$ cat config.mk
export PLATFORM = asap7
export DESIGN_NAME = led_fade_driver
export DESIGN_NICKNAME = d
export VERILOG_FILES = /design/src/rtl/led_fade_driver.sv
export SDC_FILE = /design/constraint.sdc
export NUM_CORES = 1
export LEC_CHECK = 0
export BUFFER_PORTS_ARGS = -buffer_cell BUFx4_ASAP7_75t_R
export CAP_MARGIN = 20
export CORE_MARGIN = 1
export CORE_UTILIZATION = 60
export CORNER = BC
export CTS_BUF_LIST = BUFx16f_ASAP7_75t_R
export DETAILED_ROUTE_END_ITERATION = 12
export PLACE_DENSITY = 0.87
export SYNTH_ARGS = -nofsm -noshare
export SYNTH_HDL_FRONTEND = slang
export SYNTH_SLANG_ARGS = --single-unit
$ cat constraint.sdc
# times in ps, capacitances in fF
create_clock -name sys_clk -period 610 [get_ports sys_clk]
set_input_delay 61 -clock sys_clk [delete_from_list [all_inputs] [get_ports sys_clk]]
set_output_delay 61 -clock sys_clk [all_outputs]
set_load 5 [all_outputs]
$ cat src/rtl/led_fade_driver.sv
// led_fade_driver: per-channel PWM LED driver that cross-fades
// a 4-bit running-light pattern by ramping duty up and down.
module led_fade_driver #(
  parameter int PWM_BITS = 8,
  parameter int STEP_DIV = 196_000
) (
  input  logic       sys_clk,
  input  logic       sys_rst,
  input  logic [3:0] led_in,
  output logic [3:0] led_out,
  output logic       busy
);

  localparam int SW = $clog2(STEP_DIV);
  localparam logic [PWM_BITS-1:0] MAX = '1;
  localparam logic [SW-1:0] STEP_LAST = SW'(STEP_DIV - 1);

  typedef enum logic [1:0] {
    S_OFF,
    S_RISE,
    S_ON,
    S_FALL
  } ch_state_t;

  logic [3:0]          led_q;
  logic [PWM_BITS-1:0] pwm_cnt;
  logic [SW-1:0]       step_cnt;
  logic                tick;

  ch_state_t           state_q [4];
  ch_state_t           state_d [4];
  logic [PWM_BITS-1:0] duty_q  [4];
  logic [PWM_BITS-1:0] duty_d  [4];
  logic [3:0]          ramping;
  logic [3:0]          pwm_bit;

  assign tick = (step_cnt == STEP_LAST);

  // Input register, free-running PWM counter and ramp tick divider.
  always_ff @(posedge sys_clk or posedge sys_rst) begin
    if (sys_rst) begin
      led_q    <= '0;
      pwm_cnt  <= '0;
      step_cnt <= '0;
    end else begin
      led_q    <= led_in;
      pwm_cnt  <= pwm_cnt + 1'b1;
      step_cnt <= tick ? '0 : step_cnt + 1'b1;
    end
  end

  // Per-channel ramp state and duty registers.
  always_ff @(posedge sys_clk or posedge sys_rst) begin
    if (sys_rst) begin
      for (int i = 0; i < 4; i++) begin
        state_q[i] <= S_OFF;
        duty_q[i]  <= '0;
      end
    end else begin
      for (int i = 0; i < 4; i++) begin
        state_q[i] <= state_d[i];
        duty_q[i]  <= duty_d[i];
      end
    end
  end

  // Ramp next-state: the tick acts on the current state, a reversal
  // keeps the current duty so the fade continues without a jump.
  always_comb begin
    for (int i = 0; i < 4; i++) begin
      state_d[i] = state_q[i];
      duty_d[i]  = duty_q[i];
      unique case (state_q[i])
        S_OFF: begin
          duty_d[i] = '0;
          if (led_q[i]) state_d[i] = S_RISE;
        end
        S_RISE: begin
          if (tick && duty_q[i] != MAX)
            duty_d[i] = duty_q[i] + 1'b1;
          if (!led_q[i])
            state_d[i] = S_FALL;
          else if (duty_d[i] == MAX)
            state_d[i] = S_ON;
        end
        S_ON: begin
          duty_d[i] = MAX;
          if (!led_q[i]) state_d[i] = S_FALL;
        end
        S_FALL: begin
          if (tick && duty_q[i] != '0)
            duty_d[i] = duty_q[i] - 1'b1;
          if (led_q[i])
            state_d[i] = S_RISE;
          else if (duty_d[i] == '0)
            state_d[i] = S_OFF;
        end
      endcase
    end
  end

  // PWM compare and ramp activity per channel.
  always_comb begin
    ramping = '0;
    pwm_bit = '0;
    for (int i = 0; i < 4; i++) begin
      ramping[i] = (state_q[i] == S_RISE) ||
                   (state_q[i] == S_FALL);
      pwm_bit[i] = (duty_q[i] == MAX) ||
                   (pwm_cnt < duty_q[i]);
    end
  end

  // Registered LED drive and busy flag.
  always_ff @(posedge sys_clk or posedge sys_rst) begin
    if (sys_rst) begin
      led_out <= '0;
      busy    <= 1'b0;
    end else begin
      led_out <= pwm_bit;
      busy    <= |ramping;
    end
  end

endmodule

==> impl_metrics.json, run 1 <==
{
  "status": "completed",
  "clock_latency_ps": 39,
  "fin_worst_skew_ps": 3.78,
  "synth_common_cells": "75 x DFFASRHQNx1, 66 x INVx1, 44 x BUFx2",
  "die_w_um": 13.9,
  "crit_path_end_kind": "register",
  "drc": 0,
  "grt_start_max_net_pins": 76,
  "syn_avg_cell_area_um2": 0.131,
  "grt_overflow_total": 0,
  "setup.worst_path.start_class": "register",
  "hpwl_mm": 1.11,
  "cts-hold-fix-buffers": 0,
  "die_y_um": 13.9,
  "hold_path_class": "in -> reg",
  "worst_slew_pin_slew_ps": 133,
  "rsz0062_at_grt": "no",
  "ir_drop_v": 0.00525,
  "grt_pass1_vias": 5525,
  "worst_ep_arrival_time_ps": 384,
  "cts_root_buffer": "BUFx16f",
  "ant_nets": 0,
  "highest_layer": "M5",
  "nets": 698,
  "synth_area_um2": 84.5,
  "fin_crit_ps": 351,
  "drt_iter0_drc": 139,
  "finalCritPeriodShare_pct": 57.6,
  "postCtsSetupBuffers": 0,
  "p_leak_nw": 50.7,
  "required_ps": 643,
  "diodes": 0,
  "yosys.area.top_type": "DFFASRHQNx1",
  "synthArstFlopShare_pct": 100,
  "wl_m3_um": 846,
  "crit_type": "reg -> reg",
  "hold_ws_ps": 26.7,
  "initial_core_util_pct": 61.5,
  "finalHoldViolCount": 0,
  "avgRoutedWirePerCell_um": 2.04,
  "core_um2": 137,
  "postLayoutCellArea_um2": 91.4,
  "cts_resized": 0,
  "layout-drive-gt1-share_pct": 24.7,
  "relSlewSlack_pct": 58.5,
  "cts_buffer_depth": 2,
  "synth.area.top_cells": "DFFASRHQNx1 34%, XNOR2x2 4.9%, AND3x1 4.5%",
  "place.gp.congestion": 0.550,
  "powerDensity_mw_per_mm2": 11300,
  "crit_path_max_fanout": 24,
  "setup_viol": 0,
  "wl_m4_um": 180,
  "synth_warnings": 1,
  "row_count": 43,
  "grt_pass1_wl_mm": 2.60,
  "first_pass_iters": 4,
  "rrSetupSlack_ps": 259,
  "seq_area_frac_synth_pct": 33.6,
  "place_area_um2": 87.8,
  "synth_flop_cell": "DFFASRHQNx1",
  "yosys.area.top_type_share_pct": 33.6,
  "ys_ff_latch": 75,
  "synthDistinctLibCells": 43,
  "yosysMostFrequentCell": "DFFASRHQNx1",
  "cts_tree": "done",
  "portBuffers": 10,
  "drv_cap": 0,
  "post_drt_via_cell_ratio": 8.03,
  "m2_length_um": 549,
  "n_fill_cell": 665,
  "htreeDepth": 3,
  "slew_viol_final": 0,
  "postRouteWirelength_mm": 1.60,
  "path_clk_slew_ps": 9,
  "cts_sinks": 75,
  "area_growth_pct": 8.14,
  "track_usage_pct": 10.2,
  "ios": 11,
  "die-area_um2": 192,
  "cts-buffers-inserted": 9,
  "fmax_mhz": 2850,
  "total_power_mw": 1.03,
  "vias": 6289,
  "fin_setup_tns_ps": 0,
  "synth_cells": 643
}
==> where the power goes <==
group | switching, mW | internal, mW | total [mW]
clock | 0.0803 | 0.136 | 0.217
combinational | 0.197 | 0.238 | 0.436
sequential | 0.146 | 0.234 | 0.380
==> worst max-delay path: stages (launching register included) <==
cell	delay, ps
DFFASRHQNx1	55
OR5x1	54
OR4x1	80
OR3x1	46
OA21x2	21
OR4x1	34
OR3x1	22
OA211x2	27
==> metrics by stage <==
step	setup slack [ps]	utilization [%]	cells
finish	259	66.6	783
global route	250	66.6	783
global placement	271	64.0	766
floorplan	311	-	717
detailed placement	266	64.0	766
CTS	264	66.3	782
==> routing by layer <==
layer	vias to the layer above	track usage, %
M7	-	0
M6	0	0
M5	0	2.08
M4	25	2.50
M3	456	22.0
M2	3493	23.0
M1	2315	-
==> cell usage in the layout, fill, tap and decap left out, drive strengths merged, types with 5 or more instances in the layout <==
cell       instances
AND2              23
AND3              44
AND4              29
AO21              35
AO22               5
AO32               5
AOI21             22
AOI211             6
AOI22              5
BUF               20
DFFASRHQN         75
INV               73
MAJ               15
NAND2             41
NOR2              19
OA21              31
OA211              7
OAI21             17
OR2               11
OR3               35
OR4               27
OR5               13
TIEHI             75
XNOR2             26
XOR2              13
==> flip-flops by register name (all words and copies together) (netlist names) <==
signal	count
step_cnt	18
led_q	4
state_q	8
busy	1
led_out	4
duty_q	32
pwm_cnt	8
==> layout make-up <==
cell class | instances | area (um^2) | area share (%)
tap | 86 | 2.51 | 2.74
tie | 75 | 3.28 | 3.59
clock buffer | 9 | 2.89 | 3.16
clock inverter | 7 | 0.365 | 0.399
sequential | 75 | 28.4 | 31.1
multi-input combinational | 454 | 49.7 | 54.4
inverter | 66 | 2.90 | 3.17
timing repair buffer | 11 | 1.34 | 1.47
==> final timing paths <==
path,startpoint,end,depth (start not counted)
setup / recovery,step_cnt[0],state_q[4],7
hold / removal,led_in[2],led_q[2],1
setup reg to reg,step_cnt[0],state_q[4],7
hold reg to reg,step_cnt[0],step_cnt[0],0
max in group asynchronous,sys_rst,state_q[1],3
min in group asynchronous,sys_rst,led_q[1],2
==> kinds of logic (layout without fill, tap and decap cells) <==
logic type / Yosys count / after routing / synth area share [%]
XOR/XNOR: 39 / 39 / 7.40
AND/OR/NAND/NOR: 248 / 248 / 27.8
other: 1 / 75 / 0.0518
buffers and inverters: 113 / 93 / 7.52
adder cells (fa/ha/maj): 15 / 15 / 2.33
flip-flops: 75 / 75 / 33.6
AO/OA/AOI/OAI: 152 / 152 / 21.2
Note: power is estimated with default switching activity, not from simulation.
==> run 2: changes to the inputs <==
Settings changed: ABC_AREA set to 1, CORE_UTILIZATION 60 to 58, PLACE_DENSITY 0.87 to 0.88.
Clock period 610 ps to 290 ps, I/O delays scaled along.
==> impl_metrics.json, run 2 <==
{
  "layout_common_cells": "115 x NOR2x1, 113 x INVx1, 104 x NAND2x1",
  "synth.area.top_cells": "DFFASRHQNx1 28%, NOR2x1 9.9%, NAND2x1 9.0%",
  "portBuffers": 10,
  "seq_area_frac_synth_pct": 28.0,
  "core_um2": 171,
  "die_y_um": 15.2,
  "cts_buffer_depth": 2,
  "die_w_um": 15.2,
  "hold_path_class": "in -> reg",
  "synth_warnings": 1,
  "yosys.area.top_type": "DFFASRHQNx1",
  "top_register": "duty_q",
  "drv_cap": 0,
  "grt_pass1_vias": 6570,
  "synth_area_um2": 102,
  "diodes": 0,
  "track_usage_pct": 10.3,
  "finalHoldViolCount": 0,
  "fin_crit_ps": 278,
  "setup_viol": 0,
  "largest_reg_flops": 32,
  "cp-endpoint": "state_q[2]",
  "syn_avg_cell_area_um2": 0.126,
  "path_clk_slew_ps": 9,
  "fin_worst_skew_ps": 3.04,
  "rrSetupSlack_ps": 12,
  "initial_core_util_pct": 59.5,
  "grt_overflow_total": 0,
  "grt_pass1_wl_mm": 3.07,
  "fmax_mhz": 3600,
  "ios": 11,
  "area_growth_pct": 11.3,
  "reg2reg_depth": 14,
  "crit_type": "reg -> reg",
  "postRouteWirelength_mm": 1.86,
  "synth_flop_cell": "DFFASRHQNx1",
  "place.gp.congestion": 0.623,
  "powerDensity_mw_per_mm2": 24900,
  "synth_common_cells": "115 x NOR2x1, 113 x INVx1, 104 x NAND2x1",
  "drc": 0,
  "reg.largest.list": "duty_q (32), step_cnt (18)",
  "drt_iter0_drc": 165,
  "crit_path_end_kind": "register",
  "relSlewSlack_pct": 66.4,
  "layout_commonest_cell": "NOR2x1",
  "post_drt_via_cell_ratio": 6.87,
  "p_leak_nw": 61.7,
  "avgRoutedWirePerCell_um": 1.83,
  "cts_tree": "done",
  "ant_nets": 0,
  "die-area_um2": 232,
  "fin_setup_tns_ps": 0,
  "fin_util_pct": 66.2,
  "yosysMostFrequentCell": "NOR2x1",
  "finalCritPeriodShare_pct": 95.9,
  "worst_slew_pin_slew_ps": 107,
  "n_fill_cell": 852,
  "synth_cells": 804,
  "grt_start_max_net_pins": 47,
  "clock_latency_ps": 39,
  "htreeDepth": 3,
  "slew_viol_final": 0,
  "status": "completed",
  "hpwl_mm": 1.48,
  "nets": 921,
  "reg2reg_from": "step_cnt[0]",
  "cts-buffers-inserted": 9,
  "layout-drive-gt1-share_pct": 23.5,
  "yosys.area.top_type_share_pct": 28.0,
  "synthDistinctLibCells": 44,
  "vias": 6978,
  "first_pass_iters": 4,
  "rsz0062_at_grt": "no",
  "worstSetupStartpoint": "step_cnt[0]",
  "ir_drop_v": 0.00769,
  "total_power_mw": 2.81,
  "wl_m4_um": 160,
  "ys_ff_latch": 75,
  "worst_ep_arrival_time_ps": 301,
  "cts_root_buffer": "BUFx16f",
  "cts_resized": 0,
  "setup.worst_path.start_class": "register",
  "synthArstFlopShare_pct": 100,
  "crit_path_max_fanout": 7,
  "row_count": 48,
  "m2_length_um": 679,
  "cts_sinks": 75,
  "r2r_end": "state_q[2]",
  "required_ps": 313,
  "wl_m3_um": 989
}
## run 2: changes by cell type after synthesis, moves of 29 or more
cell     change
INVx1       +47
XOR2x2      +30
OR3x1       -29
BUFx2       -30
OAI21x1     +37
NOR2x1      +96
NAND2x1     +63
## run 2: metrics by stage
stage	cells	area, um^2	hold slack [ps]	worst slack, ps
finish	1016	113	6.32	11.9
detailed placement	985	108	35.3	12.0
global placement	985	108	35.3	16.0
global route	1016	113	5.26	1.29
CTS	1005	112	3.93	7.79
floorplan	878	105	19.0	33.5
## run 2: layout make-up
cell class	instances	area (um^2)	area share, %
repair buffers	56	5.16	4.56
clock buffers	9	2.89	2.55
clock inverters	7	0.437	0.387
multi-input cells	576	64.5	57.1
flip-flops and latches	75	28.4	25.1
tie cells	75	3.28	2.90
well taps	96	2.80	2.48
inverters	122	5.54	4.90
## run 2: metal layers
layer	share of wire, %	vias up	track usage [%]
M5	1.6	0	2.36
M4	8.6	38	1.99
M2	37	3863	23.5
M1	-	2724	-
M6	0	0	0
M7	0	-	0
M3	53	353	22.2
## run 2: worst min-delay path by stage
stage / startpoint / end / slack (ps) / cells after the start
after CTS: led_in[1] / led_q[1] / 4 / 2
after floorplan: led_in[0] / led_q[0] / 19 / 0
final: led_in[1] / led_q[1] / 6 / 2
after detailed placement: led_in[1] / led_q[1] / 35 / 1
after global routing: led_in[3] / led_q[3] / 5 / 2
after global placement: led_in[1] / led_q[1] / 35 / 1
## run 2: kinds of logic after synthesis
logic type                 share of synthesized area (%)
and+or+nand+nor                                     34.8
buffers and inverters                               8.43
AOI/OAI and AO/OA                                   20.7
other                                             0.0431
DFF                                                 28.0
adders and majority gates                          0.517
xor gates and xnor gates                            7.46
## run 2: report_power, final
part | switching (mW) | total [mW] | internal, mW | leakage [nW]
Combinational | 0.944 | 1.65 | 0.703 | 50.1
Clock | 0.178 | 0.468 | 0.290 | 3.20
Sequential | 0.196 | 0.697 | 0.501 | 8.45
Total | 1.32 | 2.81 | 1.49 | 61.7
## run 2: critical path: stages (launching register included)
cell and delay, ps:
DFFASRHQNx1 51, NOR2x2 18, NAND2x2 17, BUFx3 19
NOR2x1 14, NAND3x2 24, BUFx3 20, OAI21x1 11
NAND2x1 15, INVx1 9, NAND2x1 11, NOR2x1 14
AOI21x1 15, OAI21x1 9, NAND2x1 11
## run 2: what timing repair did
item / 4_1_cts / 5_1_grt
setup buffers: 0 / 11
hold buffers: 4 / 0
endpoints found under the setup margin: 0 / 6
hold endpoints to repair: 4 / 0
==> run 3: changes to the inputs <==
==> constraint.sdc (replaced) <==
# times in ps, capacitances in fF
create_clock -name sys_clk -period 290 [get_ports sys_clk]
set_input_delay 43.5 -clock sys_clk [delete_from_list [all_inputs] [get_ports sys_clk]]
set_output_delay 43.5 -clock sys_clk [all_outputs]
set_load 5 [all_outputs]
==> impl_metrics.json, run 3 (synthesis gave the netlist of run 2 again) <==
{
  "cts_root_buffer": "BUFx16f",
  "worst_slew_pin_slew_ps": 107,
  "power_switching_share_pct": 46.9,
  "cts_buffer_depth": 2,
  "post_drt_via_cell_ratio": 6.89,
  "grt_pass1_vias": 6553,
  "avgRoutedWirePerCell_um": 1.84,
  "relSlewSlack_pct": 66.5,
  "htreeDepth": 3,
  "crit_path_max_fanout": 7,
  "ant_nets": 0,
  "place_ws_ps": 12.0,
  "drc": 0,
  "place.gp.congestion": 0.623,
  "worstSetupStartpoint": "step_cnt[0]",
  "drv_cap": 0,
  "die-area_um2": 232,
  "postCtsSetupBuffers": 0,
  "cts_tree": "done",
  "holdCritStartpoint": "led_in[1]",
  "finalHoldViolCount": 0,
  "ios": 11,
  "slew_viol_final": 0,
  "portBuffers": 10,
  "layout-drive-gt1-share_pct": 23.1,
  "clkPwrFrac_pct": 16.6,
  "layout_setup_ws_ps": 11.8,
  "hold_path_class": "in -> reg",
  "switchingPower_mw": 1.32,
  "ir_drop_v": 0.00767,
  "internal-power_mw": 1.49,
  "combPwrFrac_pct": 58.6,
  "seq_power_share_pct": 24.8,
  "cts-hold-fix-buffers": 0,
  "layout_commonest_cell": "NOR2x1",
  "reg.largest.list": "duty_q (32), step_cnt (18)",
  "fin_crit_ps": 278,
  "clock_latency_ps": 39,
  "powerDensity_mw_per_mm2": 24900,
  "hpwl_mm": 1.48,
  "crit_path_end_kind": "register",
  "n_fill_cell": 853,
  "crit_type": "reg -> reg",
  "required_ps": 313,
  "finalCritPeriodShare_pct": 95.9,
  "rsz0062_at_grt": "no",
  "largest_reg_flops": 32,
  "setup_viol": 0,
  "row_count": 48,
  "grt_overflow_total": 0,
  "postRouteWirelength_mm": 1.86,
  "reg2reg_from": "step_cnt[0]",
  "layout_common_cells": "115 x NOR2x1, 113 x INVx1, 104 x NAND2x1",
  "die_y_um": 15.2,
  "path_clk_slew_ps": 9,
  "fin_setup_tns_ps": 0,
  "grt_start_max_net_pins": 47,
  "fmax_mhz": 3590,
  "core_um2": 171,
  "worst_ep_arrival_time_ps": 301,
  "drt_iter0_drc": 179,
  "track_usage_pct": 10.3,
  "cts_sinks": 75,
  "nets": 917,
  "first_pass_iters": 6,
  "setup.worst_path.start_class": "register",
  "die_w_um": 15.2,
  "vias": 6973,
  "p_leak_nw": 61.6,
  "area_growth_pct": 11.0,
  "grt_pass1_wl_mm": 3.07,
  "top_register": "duty_q",
  "cts_resized": 0,
  "cts-buffers-inserted": 9,
  "fin_worst_skew_ps": 3.10,
  "status": "completed",
  "diodes": 0,
  "initial_core_util_pct": 59.5
}
## run 3: cell count changes in the layout (fill, tap and decap cells not counted), sizes merged
cell / change
BUF: -4
## run 3: through the flow
step / power (mW) / hold slack (ps) / cell area (um^2) / cells / util (%)
3_5_place_dp: 2.34 / 41.3 / 108 / 985 / 63.5
4_1_cts: 2.81 / 6.73 / 112 / 1001 / 65.4
5_1_grt: 2.90 / 7.62 / 113 / 1012 / 66.0
2_1_floorplan: 2.17 / 33.5 / 105 / 878 / -
6_report: 2.81 / 9.31 / 113 / 1012 / 66.0
3_3_place_gp: 2.32 / 40.1 / 108 / 985 / 63.5
## run 3: final timing paths
check,endpoint,slack (ps),cells after the start
worst min register to register,pwm_cnt[0],40,0
worst max-delay path,state_q[2],12,14
worst max register to register,state_q[2],12,14
max in group asynchronous,state_q[7],191,3
min in group asynchronous,led_q[1],30,2
worst min-delay path,led_q[1],9,1
## run 3: per-layer routing
metal  global-route usage, %  routed length (um)
M7                         0                   0
M3                      22.1                 994
M6                         0                   0
M4                      1.99                 160
M5                      2.36                  28
M2                      23.6                 679
## run 3: cell type report
type                       instances  area, um^2  area share, %
clock buffer                       9        2.89           2.56
clock inverter                     7       0.437          0.388
inverter                         122        5.54           4.91
multi-input combinational        576        64.5           57.2
sequential                        75        28.4           25.2
tap                               96        2.80           2.48
tie                               75        3.28           2.91
timing repair buffer              52        4.87           4.32
## run 3: critical path: stages (launching register included)
cell	delay, ps
DFFASRHQNx1	51
NOR2x2	18
NAND2x2	17
BUFx3	19
NOR2x1	14
NAND3x2	24
BUFx3	20
OAI21x1	11
NAND2x1	15
INVx1	9
NAND2x1	11
NOR2x1	14
AOI21x1	15
OAI21x1	9
NAND2x1	11
## run 3: power by group through the flow
stage	Clock [mW]	Sequential, mW	Combinational, mW
2_1_floorplan	0	0.598	1.57
3_3_place_gp	0	0.700	1.62
3_5_place_dp	0	0.700	1.64
4_1_cts	0.471	0.696	1.64
5_1_grt	0.482	0.706	1.72
6_report	0.467	0.697	1.65
